This run uses the IHP SG13G2 PDK with a modified .lib file. The gates' delay, capacitance and power values were changed, so the results differ from those of the original IHP SG13G2. The other PDK files (.lef, .gds, wire RC) are unchanged.

File: config.mk
export PLATFORM = ihp-sg13g2
export DESIGN_NAME = rr_arbiter_ctrl
export DESIGN_NICKNAME = d
export VERILOG_FILES = /design/src/rtl/rr_arb_pkg.sv /design/src/rtl/rr_pick.sv /design/src/rtl/rr_arbiter_ctrl.sv
export SDC_FILE = /design/constraint.sdc
export NUM_CORES = 1
export LEC_CHECK = 0
export BUFFER_PORTS_ARGS = -buffer_cell sg13g2_buf_1
export CORE_AREA = 20 20 83 86
export DETAILED_ROUTE_END_ITERATION = 10
export DIE_AREA = 0 0 103 106
export GPL_TIMING_DRIVEN = 0
export LIB_FILES = /design/modified/sg13g2_stdcell_typ_1p20V_25C.lib
export PLACE_DENSITY = 0.69
export SLEW_MARGIN = 5
export SYNTH_ARGS = -nofsm -noshare
export SYNTH_HDL_FRONTEND = slang
export SYNTH_HIERARCHICAL = 1
export SYNTH_SLANG_ARGS = --single-unit
File: constraint.sdc
create_clock -name clk -period 1.34 [get_ports clk]
set_input_delay 0.268 -clock clk [delete_from_list [all_inputs] [get_ports clk]]
set_output_delay 0.268 -clock clk [all_outputs]
set_load 0.01 [all_outputs]
File: src/rtl/rr_arb_pkg.sv
// Shared types and helpers for the round-robin arbiter: FSM state, index wrap
// and one-hot to binary conversion.
package rr_arb_pkg;

  localparam int MAX_WIDTH = 32;

  typedef enum logic {
    IDLE   = 1'b0,
    LOCKED = 1'b1
  } state_t;

  // Explicit wrap keeps non-power-of-two widths correct without a modulo.
  function automatic int next_idx(input int i, input int width);
    return (i == width - 1) ? 0 : i + 1;
  endfunction

  function automatic int onehot_to_idx(input logic [MAX_WIDTH-1:0] oh);
    int idx;
    idx = 0;
    for (int k = 0; k < MAX_WIDTH; k++) begin
      if (oh[k[4:0]]) idx = idx | k;
    end
    return idx;
  endfunction

endpackage

File: src/rtl/rr_pick.sv
// Combinational round-robin pick: first eligible index at or after ptr_i,
// wrapping past WIDTH-1 back to 0.
module rr_pick
  import rr_arb_pkg::*;
#(
  parameter int WIDTH = 4,
  parameter int SELW  = $clog2(WIDTH)
) (
  input  logic [WIDTH-1:0] eligible_i,
  input  logic [SELW-1:0]  ptr_i,
  output logic [SELW-1:0]  pick_o,
  output logic             any_o
);

  localparam int CW = SELW + 1;

  // chain[k] holds the winner among offsets k..WIDTH-1; lower offsets override.
  logic [SELW-1:0] chain [WIDTH+1];

  assign chain[WIDTH] = '0;

  for (genvar gi = 0; gi < WIDTH; gi++) begin : g_off
    logic [CW-1:0]   sum;
    logic [SELW-1:0] cand;
    assign sum  = {1'b0, ptr_i} + CW'(gi);
    assign cand = (sum >= CW'(WIDTH)) ? SELW'(sum - CW'(WIDTH)) : SELW'(sum);
    assign chain[gi] = eligible_i[cand] ? cand : chain[gi+1];
  end

  assign pick_o = chain[0];
  assign any_o  = |eligible_i;

endmodule

File: src/rtl/rr_arbiter_ctrl.sv
// Round-robin arbiter that locks a grant for a whole multi-beat transaction and
// force-releases it after MAX_HOLD cycles without a last beat.
module rr_arbiter_ctrl
  import rr_arb_pkg::*;
#(
  parameter int WIDTH    = 4,
  parameter int SELW     = $clog2(WIDTH),
  parameter int MAX_HOLD = 64,
  parameter int HOLDW    = $clog2(MAX_HOLD + 1)
) (
  input  logic             clk,
  input  logic             rst_n,
  input  logic             en,
  input  logic [WIDTH-1:0] mask,
  input  logic [WIDTH-1:0] req,
  input  logic [WIDTH-1:0] req_last,
  input  logic             out_ready,
  output logic [WIDTH-1:0] gnt,
  output logic [SELW-1:0]  gnt_idx,
  output logic             out_valid,
  output logic             busy,
  output logic             timeout
);

  state_t           state_q;
  logic [SELW-1:0]  ptr_q;
  logic [WIDTH-1:0] gnt_q;
  logic [HOLDW-1:0] hold_q;
  logic             timeout_q;

  logic [WIDTH-1:0] eligible;
  logic [SELW-1:0]  pick;
  logic             any_elig;
  logic             last_fire;
  logic             hold_expire;
  logic [SELW-1:0]  ptr_d;
  logic [WIDTH-1:0] gnt_d;
  logic [HOLDW-1:0] hold_d;

  assign eligible = req & mask;

  rr_pick #(
    .WIDTH(WIDTH),
    .SELW (SELW)
  ) u_pick (
    .eligible_i(eligible),
    .ptr_i     (ptr_q),
    .pick_o    (pick),
    .any_o     (any_elig)
  );

  assign gnt_idx     = SELW'(onehot_to_idx(MAX_WIDTH'(gnt_q)));
  assign out_valid   = |(gnt_q & req);
  assign last_fire   = out_ready & |(gnt_q & req & req_last);
  assign hold_expire = (hold_q == HOLDW'(MAX_HOLD - 1));
  assign ptr_d       = SELW'(next_idx(int'(gnt_idx), WIDTH));
  assign gnt_d       = WIDTH'(1) << pick;
  assign hold_d      = (hold_q == HOLDW'(MAX_HOLD)) ? hold_q : hold_q + 1'b1;

  always_ff @(posedge clk) begin
    if (!rst_n) begin
      state_q   <= IDLE;
      ptr_q     <= '0;
      gnt_q     <= '0;
      hold_q    <= '0;
      timeout_q <= 1'b0;
    end else begin
      timeout_q <= 1'b0;
      case (state_q)
        IDLE: begin
          if (en && any_elig) begin
            state_q <= LOCKED;
            gnt_q   <= gnt_d;
            hold_q  <= '0;
          end
        end
        LOCKED: begin
          // A last beat landing on the expiry cycle wins: normal release, no pulse.
          if (last_fire) begin
            state_q <= IDLE;
            gnt_q   <= '0;
            ptr_q   <= ptr_d;
          end else if (hold_expire) begin
            state_q   <= IDLE;
            gnt_q     <= '0;
            ptr_q     <= ptr_d;
            timeout_q <= 1'b1;
          end else begin
            hold_q <= hold_d;
          end
        end
      endcase
    end
  end

  assign gnt     = gnt_q;
  assign busy    = (state_q == LOCKED);
  assign timeout = timeout_q;

endmodule

File: ihp-sg13g2_excerpts/config.mk
# Some lines of ihp-sg13g2/config.mk
# A value set with ?= is a default, which the design's own settings replace.
export DONT_USE_CELLS += \
sg13g2_lgcp_1 \
sg13g2_sighold \
sg13g2_slgcp_1 \
sg13g2_dfrbp_2
export CORE_MARGIN ?= 17.5
export PLACE_DENSITY ?= 0.65
export MIN_ROUTING_LAYER    ?= Metal2
export MAX_ROUTING_LAYER    ?= Metal5
File: ihp-sg13g2_excerpts/tech.lef
# Some lines of ihp-sg13g2/lef/sg13g2_tech.lef
LAYER Metal1
  TYPE ROUTING ;
  DIRECTION HORIZONTAL ;
  PITCH 0.42 ;
  WIDTH 0.16 ;
END Metal1
LAYER Metal2
  TYPE ROUTING ;
  DIRECTION VERTICAL ;
  PITCH 0.48 ;
  WIDTH 0.20 ;
END Metal2
LAYER Metal3
  TYPE ROUTING ;
  DIRECTION HORIZONTAL ;
  PITCH 0.42 ;
  WIDTH 0.20 ;
END Metal3
LAYER Metal4
  TYPE ROUTING ;
  DIRECTION VERTICAL ;
  PITCH 0.48 ;
  WIDTH 0.20 ;
END Metal4
LAYER Metal5
  TYPE ROUTING ;
  DIRECTION HORIZONTAL ;
  PITCH 0.42 ;
  WIDTH 0.20 ;
END Metal5
# Some lines of ihp-sg13g2/lef/sg13g2_stdcell.lef
SITE CoreSite
  CLASS CORE ;
  SIZE 0.48 BY 3.78 ;
END CoreSite
File: ihp-sg13g2_excerpts/setRC.tcl
# Some lines of ihp-sg13g2/setRC.tcl
# kohm/um and pF/um, for estimates until the routed wires are extracted.
set_layer_rc -layer Metal2 -resistance 2.53519E-03 -capacitance 1.69121E-04
set_layer_rc -layer Metal3 -resistance 1.54329E-03 -capacitance 1.82832E-04
set_layer_rc -layer Metal4 -resistance 6.31424E-04 -capacitance 1.66454E-04
set_layer_rc -layer Metal5 -resistance 6.84051E-04 -capacitance 8.57431E-05
set_wire_rc -signal -resistance 2.07259E-03 -capacitance 1.73072E-04
set_wire_rc -clock -resistance 2.48603E-03 -capacitance 1.44812E-04
File: ihp-sg13g2_excerpts/modified/cells.lib
/* Modified .lib (not the original IHP SG13G2 values) */
/* Excerpt of the modified library that the flow read. It holds, for a selection of cell families,
   the type with the most total area after synthesis (run 1). Some cells of the worst setup path
   after synthesis (run 1) are included. Some of that path's arcs have their delay table, with only
   the index points near the path's slews and loads. Of an arc's conditions, only those that set its
   delay on the path are kept. The other tables are samples, cut to their first index points.
   Everything else is left out. */
/* /design/modified/sg13g2_stdcell_typ_1p20V_25C.lib (modified) */
library (sg13g2_stdcell_typ_1p20V_25C) {
  delay_model : table_lookup;
  capacitive_load_unit (1,pf);
  leakage_power_unit : "1pW";
  time_unit : "1ns";
  voltage_unit : "1V";
  input_threshold_pct_fall : 50;
  input_threshold_pct_rise : 50;
  nom_voltage : 1.2;
  output_threshold_pct_fall : 50;
  output_threshold_pct_rise : 50;
  slew_lower_threshold_pct_fall : 20;
  slew_lower_threshold_pct_rise : 20;
  slew_upper_threshold_pct_fall : 80;
  slew_upper_threshold_pct_rise : 80;
  power_lut_template (POWER_7x7ds1) {
    variable_1 : input_transition_time;
    variable_2 : total_output_net_capacitance;
  }
  lu_table_template (TIMING_DELAY_7x7ds1) {
    variable_1 : input_net_transition;
    variable_2 : total_output_net_capacitance;
  }
  power_lut_template (passive_POWER_7x1ds1) {
    variable_1 : input_transition_time;
  }
  cell (sg13g2_a21o_1) {
    area : 12.7008;
    cell_leakage_power : 159.879;
    pin (X) {
      direction : "output";
      function : "((A1*A2)+B1)";
      timing () {
        related_pin : "A1";
        timing_sense : positive_unate;
        timing_type : combinational;
        when : "!B1";
        cell_fall (TIMING_DELAY_7x7ds1) {
          index_1 ("0.0186, 0.0966");
          index_2 ("0.001, 0.0234");
          values ( \
            "0.0846688, 0.143216", \
            "0.112161, 0.171332" \
          );
        }
      }
      timing () {
        related_pin : "A2";
        timing_sense : positive_unate;
        timing_type : combinational;
        when : "!B1";
        cell_fall (TIMING_DELAY_7x7ds1) {
          index_1 ("0.0186, 0.0966");
          index_2 ("0.001, 0.0234");
          values ( \
            "0.0925088, 0.15183", \
            "0.12126, 0.181187" \
          );
        }
      }
      internal_power () {
        related_pin : "B1";
        rise_power (POWER_7x7ds1) {
          index_1 ("0.0186, 0.0966");
          index_2 ("0.001, 0.0234, 0.039");
          values ( \
            "0.0061412, 0.0065501, 0.00655151", \
            "0.00579136, 0.00613839, 0.00627015" \
          );
        }
      }
    }
    pin (A1) {
      direction : "input";
      capacitance : 0.00222842;
    }
    pin (A2) {
      direction : "input";
      capacitance : 0.00230202;
    }
    pin (B1) {
      direction : "input";
      capacitance : 0.00215794;
    }
  }
  cell (sg13g2_and2_1) {
    area : 9.072;
    cell_leakage_power : 214.672;
    pin (X) {
      direction : "output";
      function : "(A*B)";
      timing () {
        related_pin : "B";
        timing_sense : positive_unate;
        timing_type : combinational;
        cell_rise (TIMING_DELAY_7x7ds1) {
          index_1 ("0.0186, 0.0966, 0.174");
          index_2 ("0.001, 0.0234, 0.039");
          values ( \
            "0.093541, 0.184413, 0.241952", \
            "0.134352, 0.226266, 0.283879", \
            "0.162175, 0.255671, 0.313359" \
          );
        }
        cell_fall (TIMING_DELAY_7x7ds1) {
          index_1 ("0.0966, 0.174, 0.3294, 0.6408");
          index_2 ("0.001, 0.0234, 0.039");
          values ( \
            "0.128523, 0.204622, 0.251082", \
            "0.159538, 0.237417, 0.284035", \
            "0.20356, 0.286029, 0.332643", \
            "0.263927, 0.355249, 0.401948" \
          );
        }
      }
    }
    pin (A) {
      direction : "input";
      capacitance : 0.00251713;
    }
    pin (B) {
      direction : "input";
      capacitance : 0.00251076;
    }
  }
  cell (sg13g2_dfrbpq_1) {
    area : 48.9888;
    cell_leakage_power : 515.621;
    pin (Q) {
      direction : "output";
      function : "IQ";
      timing () {
        related_pin : "CLK";
        timing_sense : non_unate;
        timing_type : rising_edge;
        cell_rise (TIMING_DELAY_7x7ds1) {
          index_1 ("0.0186, 0.0966");
          index_2 ("0.001, 0.0234");
          values ( \
            "0.231342, 0.327903", \
            "0.286947, 0.384359" \
          );
        }
      }
    }
    pin (CLK) {
      direction : "input";
      capacitance : 0.00232653;
      internal_power () {
        rise_power (passive_POWER_7x1ds1) {
          index_1 ("0.0186, 0.0966, 0.174");
          values ( \
            "0.00839557, 0.00810198, 0.00812204" \
          );
        }
      }
    }
    pin (D) {
      direction : "input";
      capacitance : 0.00119248;
    }
    pin (RESET_B) {
      direction : "input";
      capacitance : 0.00427279;
    }
    ff (IQ,IQN) {
      clear : "RESET_B'";
      clocked_on : "CLK";
      next_state : "D";
    }
  }
  cell (sg13g2_inv_1) {
    area : 5.4432;
    cell_leakage_power : 76.8639;
    pin (Y) {
      direction : "output";
      function : "!(A)";
      timing () {
        related_pin : "A";
        timing_sense : negative_unate;
        timing_type : combinational;
        cell_rise (TIMING_DELAY_7x7ds1) {
          index_1 ("0.0186, 0.0966, 0.174");
          index_2 ("0.001, 0.0234");
          values ( \
            "0.0211816, 0.0874438", \
            "0.0410284, 0.1312", \
            "0.0509431, 0.165861" \
          );
        }
      }
    }
    pin (A) {
      direction : "input";
      capacitance : 0.00197854;
    }
  }
  cell (sg13g2_mux2_1) {
    area : 18.144;
    cell_leakage_power : 344.875;
    pin (X) {
      direction : "output";
      function : "(!S*A0)+(S*A1)";
      timing () {
        related_pin : "A0";
        timing_sense : positive_unate;
        timing_type : combinational;
        cell_rise (TIMING_DELAY_7x7ds1) {
          index_1 ("0.0186, 0.0966, 0.174");
          index_2 ("0.001, 0.0234, 0.039");
          values ( \
            "0.0855388, 0.162, 0.210062", \
            "0.12399, 0.200812, 0.248977", \
            "0.150155, 0.227944, 0.276265" \
          );
        }
      }
    }
    pin (A0) {
      direction : "input";
      capacitance : 0.00280836;
    }
    pin (A1) {
      direction : "input";
      capacitance : 0.00291346;
    }
    pin (S) {
      direction : "input";
      capacitance : 0.00510081;
    }
  }
  cell (sg13g2_nand2_1) {
    area : 7.2576;
    cell_leakage_power : 116.994;
    pin (Y) {
      direction : "output";
      function : "!(A*B)";
      internal_power () {
        related_pin : "B";
        rise_power (POWER_7x7ds1) {
          index_1 ("0.0186, 0.0966, 0.174");
          index_2 ("0.001, 0.0234");
          values ( \
            "0.00199488, 0.00214576", \
            "0.00183887, 0.00200654", \
            "0.00195784, 0.00194348" \
          );
        }
      }
    }
    pin (A) {
      direction : "input";
      capacitance : 0.00256848;
    }
    pin (B) {
      direction : "input";
      capacitance : 0.00265053;
    }
  }
  cell (sg13g2_nand3b_1) {
    area : 12.7008;
    pin (Y) {
      direction : "output";
      function : "!(!A_N*B*C)";
      timing () {
        related_pin : "C";
        timing_sense : negative_unate;
        timing_type : combinational;
        cell_fall (TIMING_DELAY_7x7ds1) {
          index_1 ("0.0186, 0.0966");
          index_2 ("0.001, 0.0234, 0.039");
          values ( \
            "0.0801122, 0.261094, 0.38507", \
            "0.113345, 0.301845, 0.426486" \
          );
        }
      }
    }
    pin (A_N) {
      direction : "input";
      capacitance : 0.00197808;
    }
    pin (B) {
      direction : "input";
      capacitance : 0.00264605;
    }
    pin (C) {
      direction : "input";
      capacitance : 0.00266096;
    }
  }
  cell (sg13g2_nor2_1) {
    area : 7.2576;
    cell_leakage_power : 82.9235;
    pin (Y) {
      direction : "output";
      function : "!(A+B)";
      timing () {
        related_pin : "A";
        timing_sense : negative_unate;
        timing_type : combinational;
        cell_rise (TIMING_DELAY_7x7ds1) {
          index_1 ("0.0186, 0.0966, 0.174");
          index_2 ("0.001, 0.0234");
          values ( \
            "0.0369142, 0.152167", \
            "0.0577373, 0.179555", \
            "0.0690518, 0.203452" \
          );
        }
      }
    }
    pin (A) {
      direction : "input";
      capacitance : 0.00270621;
    }
    pin (B) {
      direction : "input";
      capacitance : 0.00259796;
    }
  }
  cell (sg13g2_o21ai_1) {
    area : 9.072;
    cell_leakage_power : 100.046;
    pin (Y) {
      direction : "output";
      function : "!((A1+A2)*B1)";
      timing () {
        related_pin : "A1";
        timing_sense : negative_unate;
        timing_type : combinational;
        cell_rise (TIMING_DELAY_7x7ds1) {
          index_1 ("0.0186, 0.0966, 0.174");
          index_2 ("0.001, 0.0234");
          values ( \
            "0.0614942, 0.205737", \
            "0.0877204, 0.235549", \
            "0.104773, 0.261064" \
          );
        }
      }
    }
    pin (A1) {
      direction : "input";
      capacitance : 0.0028321;
    }
    pin (A2) {
      direction : "input";
      capacitance : 0.0028061;
    }
    pin (B1) {
      direction : "input";
      capacitance : 0.00269609;
    }
  }
  cell (sg13g2_or4_1) {
    area : 14.5152;
    cell_leakage_power : 193.61;
    pin (X) {
      direction : "output";
      function : "(A+B+C+D)";
      timing () {
        related_pin : "B";
        timing_sense : positive_unate;
        timing_type : combinational;
        cell_rise (TIMING_DELAY_7x7ds1) {
          index_1 ("0.0186, 0.0966, 0.174");
          index_2 ("0.001, 0.0234, 0.039");
          values ( \
            "0.0821266, 0.166094, 0.220139", \
            "0.132993, 0.217396, 0.271382", \
            "0.167846, 0.253715, 0.307633" \
          );
        }
      }
    }
    pin (A) {
      direction : "input";
      capacitance : 0.00245846;
    }
    pin (B) {
      direction : "input";
      capacitance : 0.00237229;
    }
    pin (C) {
      direction : "input";
      capacitance : 0.00234117;
    }
    pin (D) {
      direction : "input";
      capacitance : 0.00226318;
    }
  }
  cell (sg13g2_tiehi) {
    area : 7.2576;
    cell_leakage_power : 51.0982;
    pin (L_HI) {
      direction : "output";
      function : "1";
    }
  }
  cell (sg13g2_xnor2_1) {
    area : 14.5152;
    cell_leakage_power : 303.837;
    pin (Y) {
      direction : "output";
      function : "!(A^B)";
      timing () {
        related_pin : "A";
        timing_sense : non_unate;
        timing_type : combinational;
        cell_rise (TIMING_DELAY_7x7ds1) {
          index_1 ("0.0186, 0.0966");
          index_2 ("0.001, 0.0234");
          values ( \
            "0.0473246, 0.162181", \
            "0.0712859, 0.190167" \
          );
        }
      }
    }
    pin (A) {
      direction : "input";
      capacitance : 0.00410391;
    }
    pin (B) {
      direction : "input";
      capacitance : 0.00371447;
    }
  }
}
# results with the modified .lib
# == Word-level counts from Yosys, hierarchy flattened ==
# Index checks and enable logic that the tools add are counted.
# totals
regBits,15
out_inout_bits,9
wordCells,82
inputBits,16
# op_classes
order_cmp,8
n_mux,36
eq_ne,8
n_shift,1
n_addsub,9
reduce_logical,9
bitwise_logic,6
# ops
operator,count
7-bit two-way mux,4
2-bit two-way mux,13
7-bit one-hot mux with 2 select lines,1
4-bit bitwise AND,3
2-bit by 3-bit less-than comparator with 1-bit output (second input constant),4
4-bit two-way mux,3
4-bit OR reduction,3
3-bit greater-or-equal comparator (second input constant),3
1-bit two-way mux,9
1-bit binary-select mux with 2-bit select,4
2-bit inequality test (second input constant),4
4-bit one-hot mux with 2 select lines,1
2-bit by 1-bit subtractor with 2-bit output (second input constant),4
7-bit by 1-bit adder with 7-bit output (second input constant),1
7-bit by 6-bit == test with 1-bit output (second input constant),1
7-bit == test (second input constant),1
2-bit by 2-bit adder with 3-bit output (second input constant),2
2-bit AND reduction,2
4-bit AND reduction,1
1-bit by 2-bit << shifter with 4-bit output (first input constant),1
2-bit by 1-bit adder with 3-bit output (second input constant),1
2-bit by 3-bit greater-or-equal comparator with 1-bit output (second input constant),1
3-bit by 1-bit inequality test with 1-bit output (second input constant),1
3-bit OR reduction,1
7 further kinds,8

# == Depth between registers and ports, before layout ==
# Gate-level depths: netlist (run 1).
# logic_depth
word_depth,12
mapped_depth,7
ltp_nobuf,7

# == Cells and area by module ==
# Netlist (run 1), hierarchy kept.
# modules_own_cells
mod,instances,cells_each,seq_area_each_um2,area_per_inst_um2
rr_arbiter_ctrl,1,109,734.8,1605.6
rr_pick,1,14,0.0,136.1

# == Worst setup path after synthesis (run 1) ==
# No wires, ideal clock.
# synth_path
path_type,input-to-reg
from,input port mask[0]
to,register gnt_q[3] (netlist: gnt[3])
path_stages,6
t_required_ns,1.165
path_buffers,0
t_arrival_ns,1.192
setup_slack_ns,-0.027
setup_ns,0.175
cell_sequence,and2_1 > or4_1 > nand3b_1 > and2_1 > a21o_1 > a21o_1
# synth_between
elab_cells_between_ends,20
cone_classes,eq/ne (1); shift (1); mux (14); bitwise (1); reduce/logical (3)
# synth_lines
item,line_no,source
from (decl),rr_arbiter_ctrl.sv:14,"input logic [WIDTH-1:0] mask,"
4-bit bitwise AND,rr_arbiter_ctrl.sv:40,assign eligible = req & mask;
4-bit OR reduction,rr_pick.sv:31,assign any_o = |eligible_i;
via any_elig,rr_arbiter_ctrl.sv:33,logic any_elig;
1-bit logical AND,rr_arbiter_ctrl.sv:71,if (en && any_elig) begin
2-bit inequality test (no line),-,
2-bit AND reduction (no line),-,
to (signal assigned),rr_arbiter_ctrl.sv:73,gnt_q <= gnt_d;
to (decl),rr_arbiter_ctrl.sv:27,logic [WIDTH-1:0] gnt_q;
# The timed path passes the listed nets, and every way through them passes these cells. The select of a mux whose other input is x is not followed.
# A chain may end at the register's enable or synchronous reset.

# == Final worst setup path (run 1) ==
# layout_path
from,register gnt_q[0] (netlist: gnt[0])
to,register hold_q[5]
# layout_between
elab_chain_cells,6
# layout_lines
item,line_no,source
4-bit bitwise AND (2 in series),rr_arbiter_ctrl.sv:54,assign last_fire = out_ready & |(gnt_q & req & req_last);
4-bit OR reduction,rr_arbiter_ctrl.sv:54,
1-bit bitwise AND,rr_arbiter_ctrl.sv:54,
2-bit inequality test (no line),-,
4-bit AND reduction (no line),-,
to (signal assigned),rr_arbiter_ctrl.sv:89,hold_q <= hold_d;
to (decl),rr_arbiter_ctrl.sv:28,logic [HOLDW-1:0] hold_q;
# No other way between the ends.

# == Cells and area after synthesis (run 1), for the excerpt's cell types ==
# synth_cells_by_type
lib_cell,count,area_um2
dfrbpq_1,15,734.8
a21o_1,10,127.0
nand2_1,14,101.6
nor2_1,10,72.6
and2_1,7,63.5
inv_1,11,59.9
o21ai_1,6,54.4
or4_1,2,29.0
mux2_1,1,18.1
xnor2_1,1,14.5
nand3b_1,1,12.7
tiehi,1,7.3
types not in the excerpt (13),44,446.2
all cells,123,1741.7

# == Slew, load and delay along the worst setup path after synthesis (run 1) ==
# No wires, ideal clock.
# synth_path_start
path_type,input-to-reg
input_arrival_ns,0.2680
# synth_arcs
lib_cell,pins,edges,input_slew_ns,output_load_pF,arc_delay_ns,t_out_ns
and2_1,B->X,rise->rise,0.0000,0.0132,0.1330,0.4010
or4_1,B->X,rise->rise,0.0863,0.0053,0.1426,0.5435
nand3b_1,C->Y,rise->fall,0.0445,0.0150,0.2055,0.7490
and2_1,B->X,fall->fall,0.1973,0.0149,0.2149,0.9640
a21o_1,A1->X,fall->fall,0.0781,0.0091,0.1269,1.0909
a21o_1,A2->X,fall->fall,0.0418,0.0012,0.1016,1.1925
# synth_path_end
t_arrival_ns,1.1925
t_required_ns,1.1652
setup_slack_ns,-0.0273

# results with the modified .lib
==> results of run 1 <==
layer usage:
metal / vias to the layer above / global-route usage, % / wire length [um]
Metal2: 488 / 13.61 / 2180
Metal4: 0 / 0 / 167
Metal5: - / 0 / 0
Metal1: 566 / - / -
Metal3: 39 / 7.505 / 1591
through the flow:
stage	hold slack [ps]	total power, mW	setup slack (ps)	utilization [%]	instance area [um^2]
2_1_floorplan	363.0	0.5611	-6.464	-	1845
4_1_cts	293.1	0.8083	21.33	58.37	2203
6_report	314.3	0.8192	-56.99	60.96	2301
5_1_grt	312.8	0.8564	-137.5	60.96	2301
3_5_place_dp	417.9	0.6038	-322.7	53.51	2019
3_3_place_gp	407.6	0.6022	-313.5	53.51	2019
worst max-delay path, cell delays in order, from the launching register on:
cell,delay [ps]
dfrbpq_2,280
nand3_1,60
nand4_1,160
buf_2,150
buf_1,100
a221oi_1,160
buf_2,170
nand2b_1,100
a22oi_1,50
worst max path at each step:
stage,start,end,slack (ps)
floorplan,mask[0],gnt[3],-6
global placement,req[0],gnt[1],-310
detailed placement,req[0],gnt[1],-320
CTS,gnt[0],hold_q[2],20
global route,gnt[0],hold_q[5],-140
finish,gnt[0],hold_q[5],-60
sequential cells by signal (all words and copies together) (netlist names):
name     flops
busy         1
hold_q       7
timeout      1
gnt          4
ptr_q        2
cells in the final DEF (no fill, tap or decap):
cell,count
nor2_1,10
xnor2_1,1
nand3_1,9
or2_1,1
and4_2,1
nand2_1,11
dfrbpq_1,6
and2_2,5
nor3_1,2
or4_1,2
nand3b_1,1
nand2b_1,3
a221oi_1,2
nor4_1,4
a22oi_1,4
buf_4,1
a21o_1,10
nand4_1,2
a21oi_2,1
or2_2,1
inv_1,11
mux2_1,1
o21ai_1,6
and2_1,2
and3_1,2
buf_1,39
nand2_2,3
tiehi,15
or3_1,1
buf_2,12
dfrbpq_2,9
a21oi_1,10
nor3_2,1
logic make-up (layout without fill, tap and decap cells):
kind of cell / after synthesis / after routing / synth area share (%)
mux: 1 / 1 / 1.042
xor+xnor: 1 / 1 / 0.8334
compound gates: 33 / 33 / 20.31
simple gates: 61 / 61 / 31.77
buf+inv: 11 / 63 / 3.438
flops: 15 / 15 / 42.19
other cells: 1 / 15 / 0.4167
final cells by class:
cell class                 count  share of cell area (%)
timing repair buffer          46                   15.06
tie                           15                   4.732
sequential                    15                   32.65
inverter                      11                   2.603
multi-input combinational     96                   42.35
clock buffer                   6                   2.603
report_power, final:
group	internal, mW	switching, mW	total, mW
clock network	0.102	0.0890	0.191
registers	0.480	0.00994	0.490
logic	0.0609	0.0779	0.139
repair_timing:
action,4_1_cts,5_1_grt
cloned,0,0
gates resized for setup,9,14
pin swaps,4,12
setup buffers,14,8
endpoints found under the setup margin,15,14
synth_stat cells:
cell | n | share of area [%]
inv_1 | 11 | 3.4
nand3b_1 | 1 | 0.73
nand4_1 | 2 | 1.3
a21o_1 | 10 | 7.3
nand2_1 | 14 | 5.8
or3_1 | 1 | 0.73
dfrbpq_1 | 15 | 42
tiehi | 1 | 0.42
xnor2_1 | 1 | 0.83
or2_1 | 1 | 0.52
and3_1 | 2 | 1.5
nor3_1 | 3 | 1.6
and2_1 | 7 | 3.6
nor2_1 | 10 | 4.2
nand2b_1 | 3 | 1.6
nor4_1 | 4 | 2.5
mux2_1 | 1 | 1.0
a21oi_1 | 11 | 5.7
nand3_1 | 9 | 4.7
a221oi_1 | 2 | 1.7
o21ai_1 | 6 | 3.1
a22oi_1 | 4 | 2.5
or4_1 | 2 | 1.7
and4_1 | 1 | 0.83
or2_2 | 1 | 0.63
==> impl_results.md, run 1 <==
- Mapped Avg Cell Area: between 10 and 15 um^2
- Antenna violations before repair: 0
- Clock Latency Late Sink: 240 ps
- CTS Sinks: 15
- Root buffer cell: buf_2
- # IOs: 25
- Setup WS post-layout: -56.99 ps
- Core box area: about 3800 um^2
- ANT nets after route: 0
- Hold Path Cell Cnt: 3
- Largest net degree at the start of global routing: 9
- Mapped cell area: between 1500 and 2000 um^2
- Failing checks: setup timing
- Worst r2r dst: hold_q[5]
- Die area: around 11000 um^2
- Crit end category: flip-flop
- Vias in the first global route: between 1k and 1.5k
- Critical Path AT: ~1500 ps
- Num CTS Buffers: 5
- Gate Count Post-Synth: about 120
- Worst Path Max Fanout: 4
- Drt initial violations: approximately 110
- Seq. cell area: 751.2 um^2
- TNS Setup: -293.2 ps
- R2R setup slack: -60 ps
- Longest Clk Path Bufs: 2
- Synth unique cells: 25
- Layout cell share with drive strength beyond 1: 17.99%
- Worst Hold Class: primary input to flip-flop
- F_max: 715.8 MHz
- Gpl congestion: between 0.4 and 0.5
- Cell Rows: 16
- Clock transition at the registers of the reported paths: roughly 60 ps
- First-pass GRT wire length: 5.918 mm
- DRT Wirelength: 3.938 mm
- Die width: between 100 and 150 um
- Via Count: between 1k and 1.5k
- Max VDD drop: roughly 3700 uV
- Max-fanout violation count: 0
- PD cells: between 300 and 400 nW/um^2
- # port buffers: 24
- Hold_sp: rst_n
- Cells on worst reg2reg path: 8
- DRC errors left: 0
- Final setup violation count: 8
- Leakage: approximately 100 nW
- Tcrit/Tclk final: 104.3%
- Pre-Repair DR Iteration Count: 4
- ANT cells: 0
- Ys Warns: 4
- Setup Skew: 6.565 ps
- Total congestion overflow: 0
- Setup repair after global routing missed its margin: true
- Post-DP HPWL: ~2.7 mm
- # fillers: between 200 and 250
- Gr usage total: 5.048%
- Max-cap violations: 0
- CTS H-tree lvls: 2
- P&R area growth vs syn: 32.08%
- Final Hold Fails: 0
- Crit path kind: flip-flop to flip-flop
- Final Max Slew Viols: 0
- Final min period: 1397 ps
- CTS tree: done
- Startpoint types: flip-flop
- DP Cell Count: 161
- Via density per instance: 5.783
- Number of synthesized register bits: 15
- Register area share after synthesis: 42.19%
- Hold buffer count at cts: 0
- R2r startpoint: gnt[0]
- TAP cells: 0
- Run status: finished with violations
- Die H: 106 um
- Worst EP required: 1410 ps
- Final Non-Filler Cells: between 150 and 200
- Nets: 206
- Worst min-delay path endpoint: busy
- Worst rel slew slack: 90.80%
- Effective utilization at floorplan: a little under half
- Least-Margin Pin Slew: about 230 ps
- Avg WL per Cell: around 21 um
- Multi-input logic area: slightly below 1000 um^2
Power figures use the tool's default switching activity.
==> run 2: changes to the inputs <==
--- a/config.mk
+++ b/config.mk
@@ -9,9 +9,8 @@
 export CORE_AREA = 20 20 83 86
 export DETAILED_ROUTE_END_ITERATION = 10
 export DIE_AREA = 0 0 103 106
-export GPL_TIMING_DRIVEN = 0
 export LIB_FILES = /design/modified/sg13g2_stdcell_typ_1p20V_25C.lib
-export PLACE_DENSITY = 0.69
+export PLACE_DENSITY = 0.81
 export SLEW_MARGIN = 5
 export SYNTH_ARGS = -nofsm -noshare
 export SYNTH_HDL_FRONTEND = slang
# results with the modified .lib
==> run 2 against run 1 <==
First-iteration DRC count down 12%. Total power up 1.2%. Combinational power is 13% higher. Sequential power shrank 1%. The run now ends clean. Clock skew is 2.0 ps higher. Worst setup slack improved by 69 ps. Register-to-register slack better by 70 ps. Critical path type unchanged. Critical path depth did not move. Critical endpoint is now busy. Non-clock buffer count increased by 14. Largest power group unchanged. Sequential share of layout area decreased by 1.9 points.
==> impl_results.md, run 2 (synthesis gave the netlist of run 1 again) <==
- Delay-heaviest family, CP: buffers and inverters (unchanged)
- Commonest cells after routing, fill and taps aside: 53 x buf_1, 15 x tiehi, 13 x dfrbpq_1, 12 x nand2_1, 11 x inv_1 (was 39 x buf_1, 15 x tiehi, 12 x buf_2, 11 x nand2_1, 11 x inv_1)
- Switching share of power: 21.70% (was 21.58%)
- Setup repair after global routing missed its margin: true (unchanged)
- Largest net degree at the start of global routing: 9 (unchanged)
- Avg WL per Cell: 20.79 um (was 20.84 um)
- Worst Hold Class: primary input to flip-flop (unchanged)
- Root buffer cell: buf_2 (unchanged)
- CTS tree: done (unchanged)
- CTS H-tree lvls: 2 (unchanged)
- Pre-Repair DR Iteration Count: 4 (unchanged)
- Routed wl Metal3: 1.490 mm (was 1.591 mm)
- Crit path buf inv count: 4 (was 3)
- Crit end category: flip-flop (unchanged)
- Most common cell on crit path: buf_1 (was buf_2)
- Worst Path Max Fanout: 6 (was 4)
- WL Metal2: 2.517 mm (was 2.180 mm)
- Startpoint types: flip-flop (unchanged)
- Core box area: 3774 um^2 (unchanged)
- Net Sw Power: 179.9 uW (was 176.8 uW)
- Longest Clk Path Bufs: 2 (unchanged)
- Nets: 220 (was 206)
- First-pass GRT wire length: 6.876 mm (was 5.918 mm)
- Setup WS post-layout: 11.96 ps (was -56.99 ps)
- Cell Rows: 16 (unchanged)
- Wire length on Metal4: 212 um (was 167 um)
- Leakage: 94.24 nW (was 99.71 nW)
- Clock Latency Late Sink: 230 ps (was 240 ps)
- Final Hold Fails: 0 (unchanged)
- Max VDD drop: 4127 uV (was 3702 uV)
- Internal: 648.9 uW (was 642.3 uW)
- Layout cell share with drive strength beyond 1: 10.84% (was 17.99%)
- Tcrit/Tclk final: 99.11% (was 104.3%)
- Via Count: 1160 (was 1093)
- Final setup violation count: 0 (was 8)
- Worst rel slew slack: 90.67% (was 90.80%)
- Via density per instance: 5.714 (was 5.783)
- Hold buffer count at cts: 0 (unchanged)
- Total congestion overflow: 0 (unchanged)
- Post-DP Area: 2261 um^2 (was 2019 um^2)
- # IOs: 25 (unchanged)
- Max-cap violations: 0 (unchanged)
- Antenna violations before repair: 0 (unchanged)
- Die H: 106 um (unchanged)
- Max-fanout violation count: 0 (unchanged)
- ANT cells: 0 (unchanged)
- Least-Margin Pin Slew: 234.1 ps (was 230.6 ps)
- Setup Skew: 8.535 ps (was 6.565 ps)
- Die area: 10920 um^2 (unchanged)
- Post-DP HPWL: 3.458 mm (was 2.725 mm)
- TAP cells: 0 (unchanged)
- Max reg flops: 7 (unchanged)
- Final Max Slew Viols: 0 (unchanged)
- Crit path kind: flip-flop to flip-flop (unchanged)
- Run status: finished clean (was finished with violations)
- Worst path max stage delay: 280 ps (about the same)
- PD cells: 345.0 nW/um^2 (was 356.1 nW/um^2)
- P&R area growth vs syn: 37.92% (was 32.08%)
- Reg with most FFs: hold_q (unchanged)
- Critical Path, Cell by Cell: nand3_1 > nand4_1 > buf_1 > a221oi_1 > buf_2 > buf_1 > o21ai_1 > inv_1 (was nand3_1 > nand4_1 > buf_2 > buf_1 > a221oi_1 > buf_2 > nand2b_1 > a22oi_1)
- Final design area excluding fillers: 2402 um^2 (was 2301 um^2)
- TNS Setup: 0 ps (was -293.2 ps)
- Worst EP required: 1400 ps (was 1410 ps)
- Gr usage total: 5.780% (was 5.048%)
- Slowest CP cell: dfrbpq_1 (was dfrbpq_2)
- DRT Wirelength: 4.221 mm (was 3.938 mm)
- Final min period: 1328 ps (was 1397 ps)
- DP Worst Slack: -250.2 ps (was -322.7 ps)
- Logic pwr share: 18.9% (was 16.9%)
- F_max: 753.0 MHz (was 715.8 MHz)
- CTS Sinks: 15 (unchanged)
- Clock transition at the registers of the reported paths: 50 ps (was 60 ps)
- # fillers: 224 (was 213)
- Num CTS Buffers: 5 (unchanged)
- # port buffers: 24 (unchanged)
- Clock network fraction of total power: 22.8% (was 23.3%)
- Commonest non-fill, non-tap cell in the layout: buf_1 (unchanged)
- Die width: 103 um (unchanged)
- Pwr Total: 828.9 uW (was 819.2 uW)
- Drt initial violations: 95 (was 108)
- Gpl congestion: 0.4889 (was 0.4888)
- ANT nets after route: 0 (unchanged)
- Critical Path AT: 1390 ps (was 1470 ps)
- Vias in the first global route: 1131 (was 1020)
- Effective utilization at floorplan: 46.15% (unchanged)
- DRC errors left: 0 (unchanged)
- Sequential share of power: 58.3% (was 59.8%)
-- run 2: changes by cell type in the layout (fill, tap and decap cells not counted) --
cell      previous run  this run
buf_1               39        53
dfrbpq_1             6        13
dfrbpq_2             9         2
and2_1               2         5
and2_2               5         2
buf_2               12        10
buf_8                0         2
nand2_1             11        12
nand2_2              3         2
nor3_1               2         3
nor3_2               1         0
-- run 2: what timing repair did --
action                     in CTS  in global routing
setup endpoints to repair       6                 16
setup buffers                   2                  1
gates resized for setup         2                 12
pin swaps                       3                  6
-- run 2: cell type report --
type | count | area, um^2 | share of cell area (%)
multi-input combinational | 96 | 958.0 | 39.88
inverter | 11 | 59.88 | 2.492
sequential | 15 | 738.5 | 30.74
clock buffer | 6 | 59.88 | 2.492
tie | 15 | 108.9 | 4.532
timing repair buffer | 60 | 477.2 | 19.86
-- run 2: final timing paths --
path	startpoint	endpoint	slack, ps	cells past startpoint
worst max-delay path	gnt[3]	busy	10	8
worst min-delay path	rst_n	busy	270	3
worst max register to register	gnt[3]	busy	10	8
worst min register to register	ptr_q[0]	ptr_q[0]	440	2
-- run 2: power by group through the flow --
stage | logic [mW] | registers, mW | clock network [mW]
after global placement | 0.134 | 0.490 | 0
final | 0.157 | 0.484 | 0.189
after floorplan | 0.0655 | 0.496 | 0
after global routing | 0.176 | 0.483 | 0.216
after CTS | 0.145 | 0.483 | 0.197
after detailed placement | 0.141 | 0.490 | 0
-- run 2: metal layers --
metal   GRT usage (%)  vias to the layer above  share of wire [%]
Metal5              0                        -                  0
Metal4              0                        0                5.0
Metal3          6.748                       49                 35
Metal2          18.16                      514                 60
Metal1              -                      597                  -
-- run 2: metrics by stage --
stage	util, %	hold slack [ps]	instances
2_1_floorplan	-	363.0	137
3_3_place_gp	59.90	398.5	194
3_5_place_dp	59.90	414.0	194
4_1_cts	62.02	260.6	202
5_1_grt	63.65	266.4	203
6_report	63.65	271.7	203
-- run 2: tightest hold or removal path, cell delays in order --
cell and delay [ps]:
buf_1 110, o21ai_1 50, inv_1 30
==> run 3: changes to the inputs <==
--- a/config.mk
+++ b/config.mk
@@ -10,6 +10,7 @@
 export DETAILED_ROUTE_END_ITERATION = 10
 export DIE_AREA = 0 0 103 106
 export LIB_FILES = /design/modified/sg13g2_stdcell_typ_1p20V_25C.lib
+export MAX_ROUTING_LAYER = Metal4
 export PLACE_DENSITY = 0.81
 export SLEW_MARGIN = 5
 export SYNTH_ARGS = -nofsm -noshare
# results with the modified .lib
==> run 3 against run 2 <==
The flow now finishes with violations (setup timing). Final area is the same. Utilization is the same. First-iteration DRC count shrank 21%. Maximum frequency shrank 0.93%. Clock skew is essentially flat. Sequential cell count is the same. Sequential share of layout area is the same. Sequential power is essentially flat. Non-clock buffer count is the same.
==> impl_results.md, run 3 (synthesis gave the netlist of run 1 again) <==
- Routed wl Metal3: 1.504 mm (was 1.490 mm)
- Startpoint types: primary input (was flip-flop)
- # fillers: 224 (unchanged)
- Max-cap violations: 0 (unchanged)
- P&R area growth vs syn: 37.92% (unchanged)
- Least-Margin Pin Slew: 227.9 ps (was 234.1 ps)
- CTS H-tree lvls: 2 (unchanged)
- Commonest cells after routing, fill and taps aside: 53 x buf_1, 15 x tiehi, 13 x dfrbpq_1, 12 x nand2_1, 11 x inv_1 (unchanged)
- Clock Latency Late Sink: 230 ps (about the same)
- TNS Setup: -0.4693 ps (was 0 ps)
- Largest net degree at the start of global routing: 9 (unchanged)
- Max reg flops: 7 (unchanged)
- Hold_sp: rst_n (unchanged)
- ANT nets after route: 0 (unchanged)
- Via Count: 1158 (was 1160)
- Cells on worst reg2reg path: 6 (was 8)
- Worst rel slew slack: 90.91% (was 90.67%)
- Cell Rows: 16 (unchanged)
- Sequential share of power: 58.3% (about the same)
- Core box area: 3774 um^2 (unchanged)
- CTS tree: done (unchanged)
- Worst r2r dst: hold_q[1] (was busy)
- Drt initial violations: 75 (was 95)
- Net Sw Power: 180.2 uW (was 179.9 uW)
- R2R setup slack: 10 ps (about the same)
- Nets: 220 (unchanged)
- PD cells: 345.2 nW/um^2 (was 345.0 nW/um^2)
- Longest Clk Path Bufs: 2 (unchanged)
- Root buffer cell: buf_2 (unchanged)
- Total congestion overflow: 0 (unchanged)
- Slowest CP cell: or4_1 (was dfrbpq_1)
- Failing checks: setup timing
- Switching share of power: 21.73% (was 21.70%)
- # IOs: 25 (unchanged)
- Logic pwr share: 18.9% (about the same)
- Tcrit/Tclk final: 100.0% (was 99.11%)
- Run status: finished with violations (was finished clean)
- DRT Wirelength: 4.218 mm (was 4.221 mm)
- Wire length on Metal4: 226 um (was 212 um)
- Final min period: 1340 ps (was 1328 ps)
- Clock transition at the registers of the reported paths: 50 ps (about the same)
- Final Hold Fails: 0 (unchanged)
- Critical Path AT: 1390 ps (about the same)
- Crit path kind: primary input to flip-flop (was flip-flop to flip-flop)
- Commonest non-fill, non-tap cell in the layout: buf_1 (unchanged)
- Worst Hold Class: primary input to flip-flop (unchanged)
- Final Max Slew Viols: 0 (unchanged)
- Pwr Total: 829.2 uW (was 828.9 uW)
- Crit end category: flip-flop (unchanged)
- Post-DP HPWL: 3.458 mm (unchanged)
- Via density per instance: 5.704 (was 5.714)
- Worst Setup SP: req[0] (was gnt[3])
- First-pass GRT wire length: 6.912 mm (was 6.876 mm)
- Clock network fraction of total power: 22.8% (about the same)
- Final setup violation count: 1 (was 0)
- DRC errors left: 0 (unchanged)
- Pre-Repair DR Iteration Count: 4 (unchanged)
- Worst min-delay path endpoint: busy (unchanged)
- Layout cell share with drive strength beyond 1: 10.84% (unchanged)
- Die H: 106 um (unchanged)
- ANT cells: 0 (unchanged)
- # port buffers: 24 (unchanged)
- Num CTS Buffers: 5 (unchanged)
- Max VDD drop: 4123 uV (was 4127 uV)
- Hold Path Cell Cnt: 3 (unchanged)
- Leakage: 94.23 nW (was 94.24 nW)
- CTS Sinks: 15 (unchanged)
- Worst EP required: 1390 ps (was 1400 ps)
- Die width: 103 um (unchanged)
- Die area: 10920 um^2 (unchanged)
- TAP cells: 0 (unchanged)
- Effective utilization at floorplan: 46.15% (unchanged)
- Reg with most FFs: hold_q (unchanged)
- Critical Path, Cell by Cell: buf_2 > and2_1 > or4_1 > nand3b_1 > and2_2 > buf_1 > nand2b_1 > a22oi_1 (was nand3_1 > nand4_1 > buf_1 > a221oi_1 > buf_2 > buf_1 > o21ai_1 > inv_1)
- Vias in the first global route: 1146 (was 1131)
- Avg WL per Cell: 20.78 um (was 20.79 um)
- Setup WS post-layout: -0.4693 ps (was 11.96 ps)
- R2r startpoint: gnt[3] (unchanged)
- WL Metal2: 2.486 mm (was 2.517 mm)
- Setup repair after global routing missed its margin: true (unchanged)
- Gr usage total: 8.135% (was 5.780%)
- Worst Path Max Fanout: 6 (unchanged)
- Setup Skew: 8.789 ps (was 8.535 ps)
- F_max: 746.0 MHz (was 753.0 MHz)
- Worst path max stage delay: 280 ps (about the same)
- Max-fanout violation count: 0 (unchanged)
- Gpl congestion: 0.6071 (was 0.4889)
- Antenna violations before repair: 0 (unchanged)
- Internal: 648.9 uW (about the same)
==> run 3: cell counts in the layout (fill, tap and decap cells not counted) <==
Identical to the previous run, type by type.
==> run 3: worst max-delay path: cells and delay by family <==
family                 cells  cell delay (ps)
and+or+nand+nor            5              850
buffers and inverters      2              200
AOI/OAI and AO/OA          1               70
==> run 3: metrics by stage <==
step	util, %	cell area, um^2	setup slack, ps	instances	hold WS, ps
2_1_floorplan	-	1845	-6.464	137	363.0
3_3_place_gp	59.90	2261	-115.8	194	398.5
3_5_place_dp	59.90	2261	-250.2	194	414.0
4_1_cts	62.02	2341	8.485	202	260.6
5_1_grt	63.65	2402	-122.3	203	266.4
6_report	63.65	2402	-0.4693	203	272.1
==> run 3: timing repair <==
item                                    in CTS  in global routing
hold buffers                                 0                  0
pin swaps                                    3                  6
gates resized for setup                      2                 12
endpoints found under the hold margin        0                  0
cloned                                       0                  0
endpoints found under the setup margin       6                 16
setup buffers                                2                  1
==> run 3: layer usage <==
metal   up-vias  track usage, %  part of all wire [%]
Metal5        -               -                     0
Metal3       40           6.748                    36
Metal2      521           18.07                    59
Metal1      597               -                     -
Metal4        0          0.1379                   5.4
==> run 3: how the worst max path moves through the flow <==
stage / end / slack (ps)
after floorplan: gnt[3] / -6
after global placement: hold_q[5] / -120
after detailed placement: hold_q[5] / -250
after CTS: hold_q[1] / 8
after global routing: busy / -120
final: hold_q[5] / -0.5
==> run 3: layout make-up <==
cell class,count,area [um^2],share of cell area (%)
inverters,11,59.88,2.492
clock buffers,6,59.88,2.492
tie cells,15,108.9,4.532
multi-input cells,96,958.0,39.88
repair buffers,60,477.2,19.86
flip-flops and latches,15,738.5,30.74
==> run 3: power groups by stage <==
stage	clock network, mW	registers, mW	logic, mW
detailed placement	0	0.490	0.141
CTS	0.197	0.483	0.145
global placement	0	0.490	0.134
finish	0.189	0.484	0.157
floorplan	0	0.496	0.0655
global route	0.216	0.483	0.176
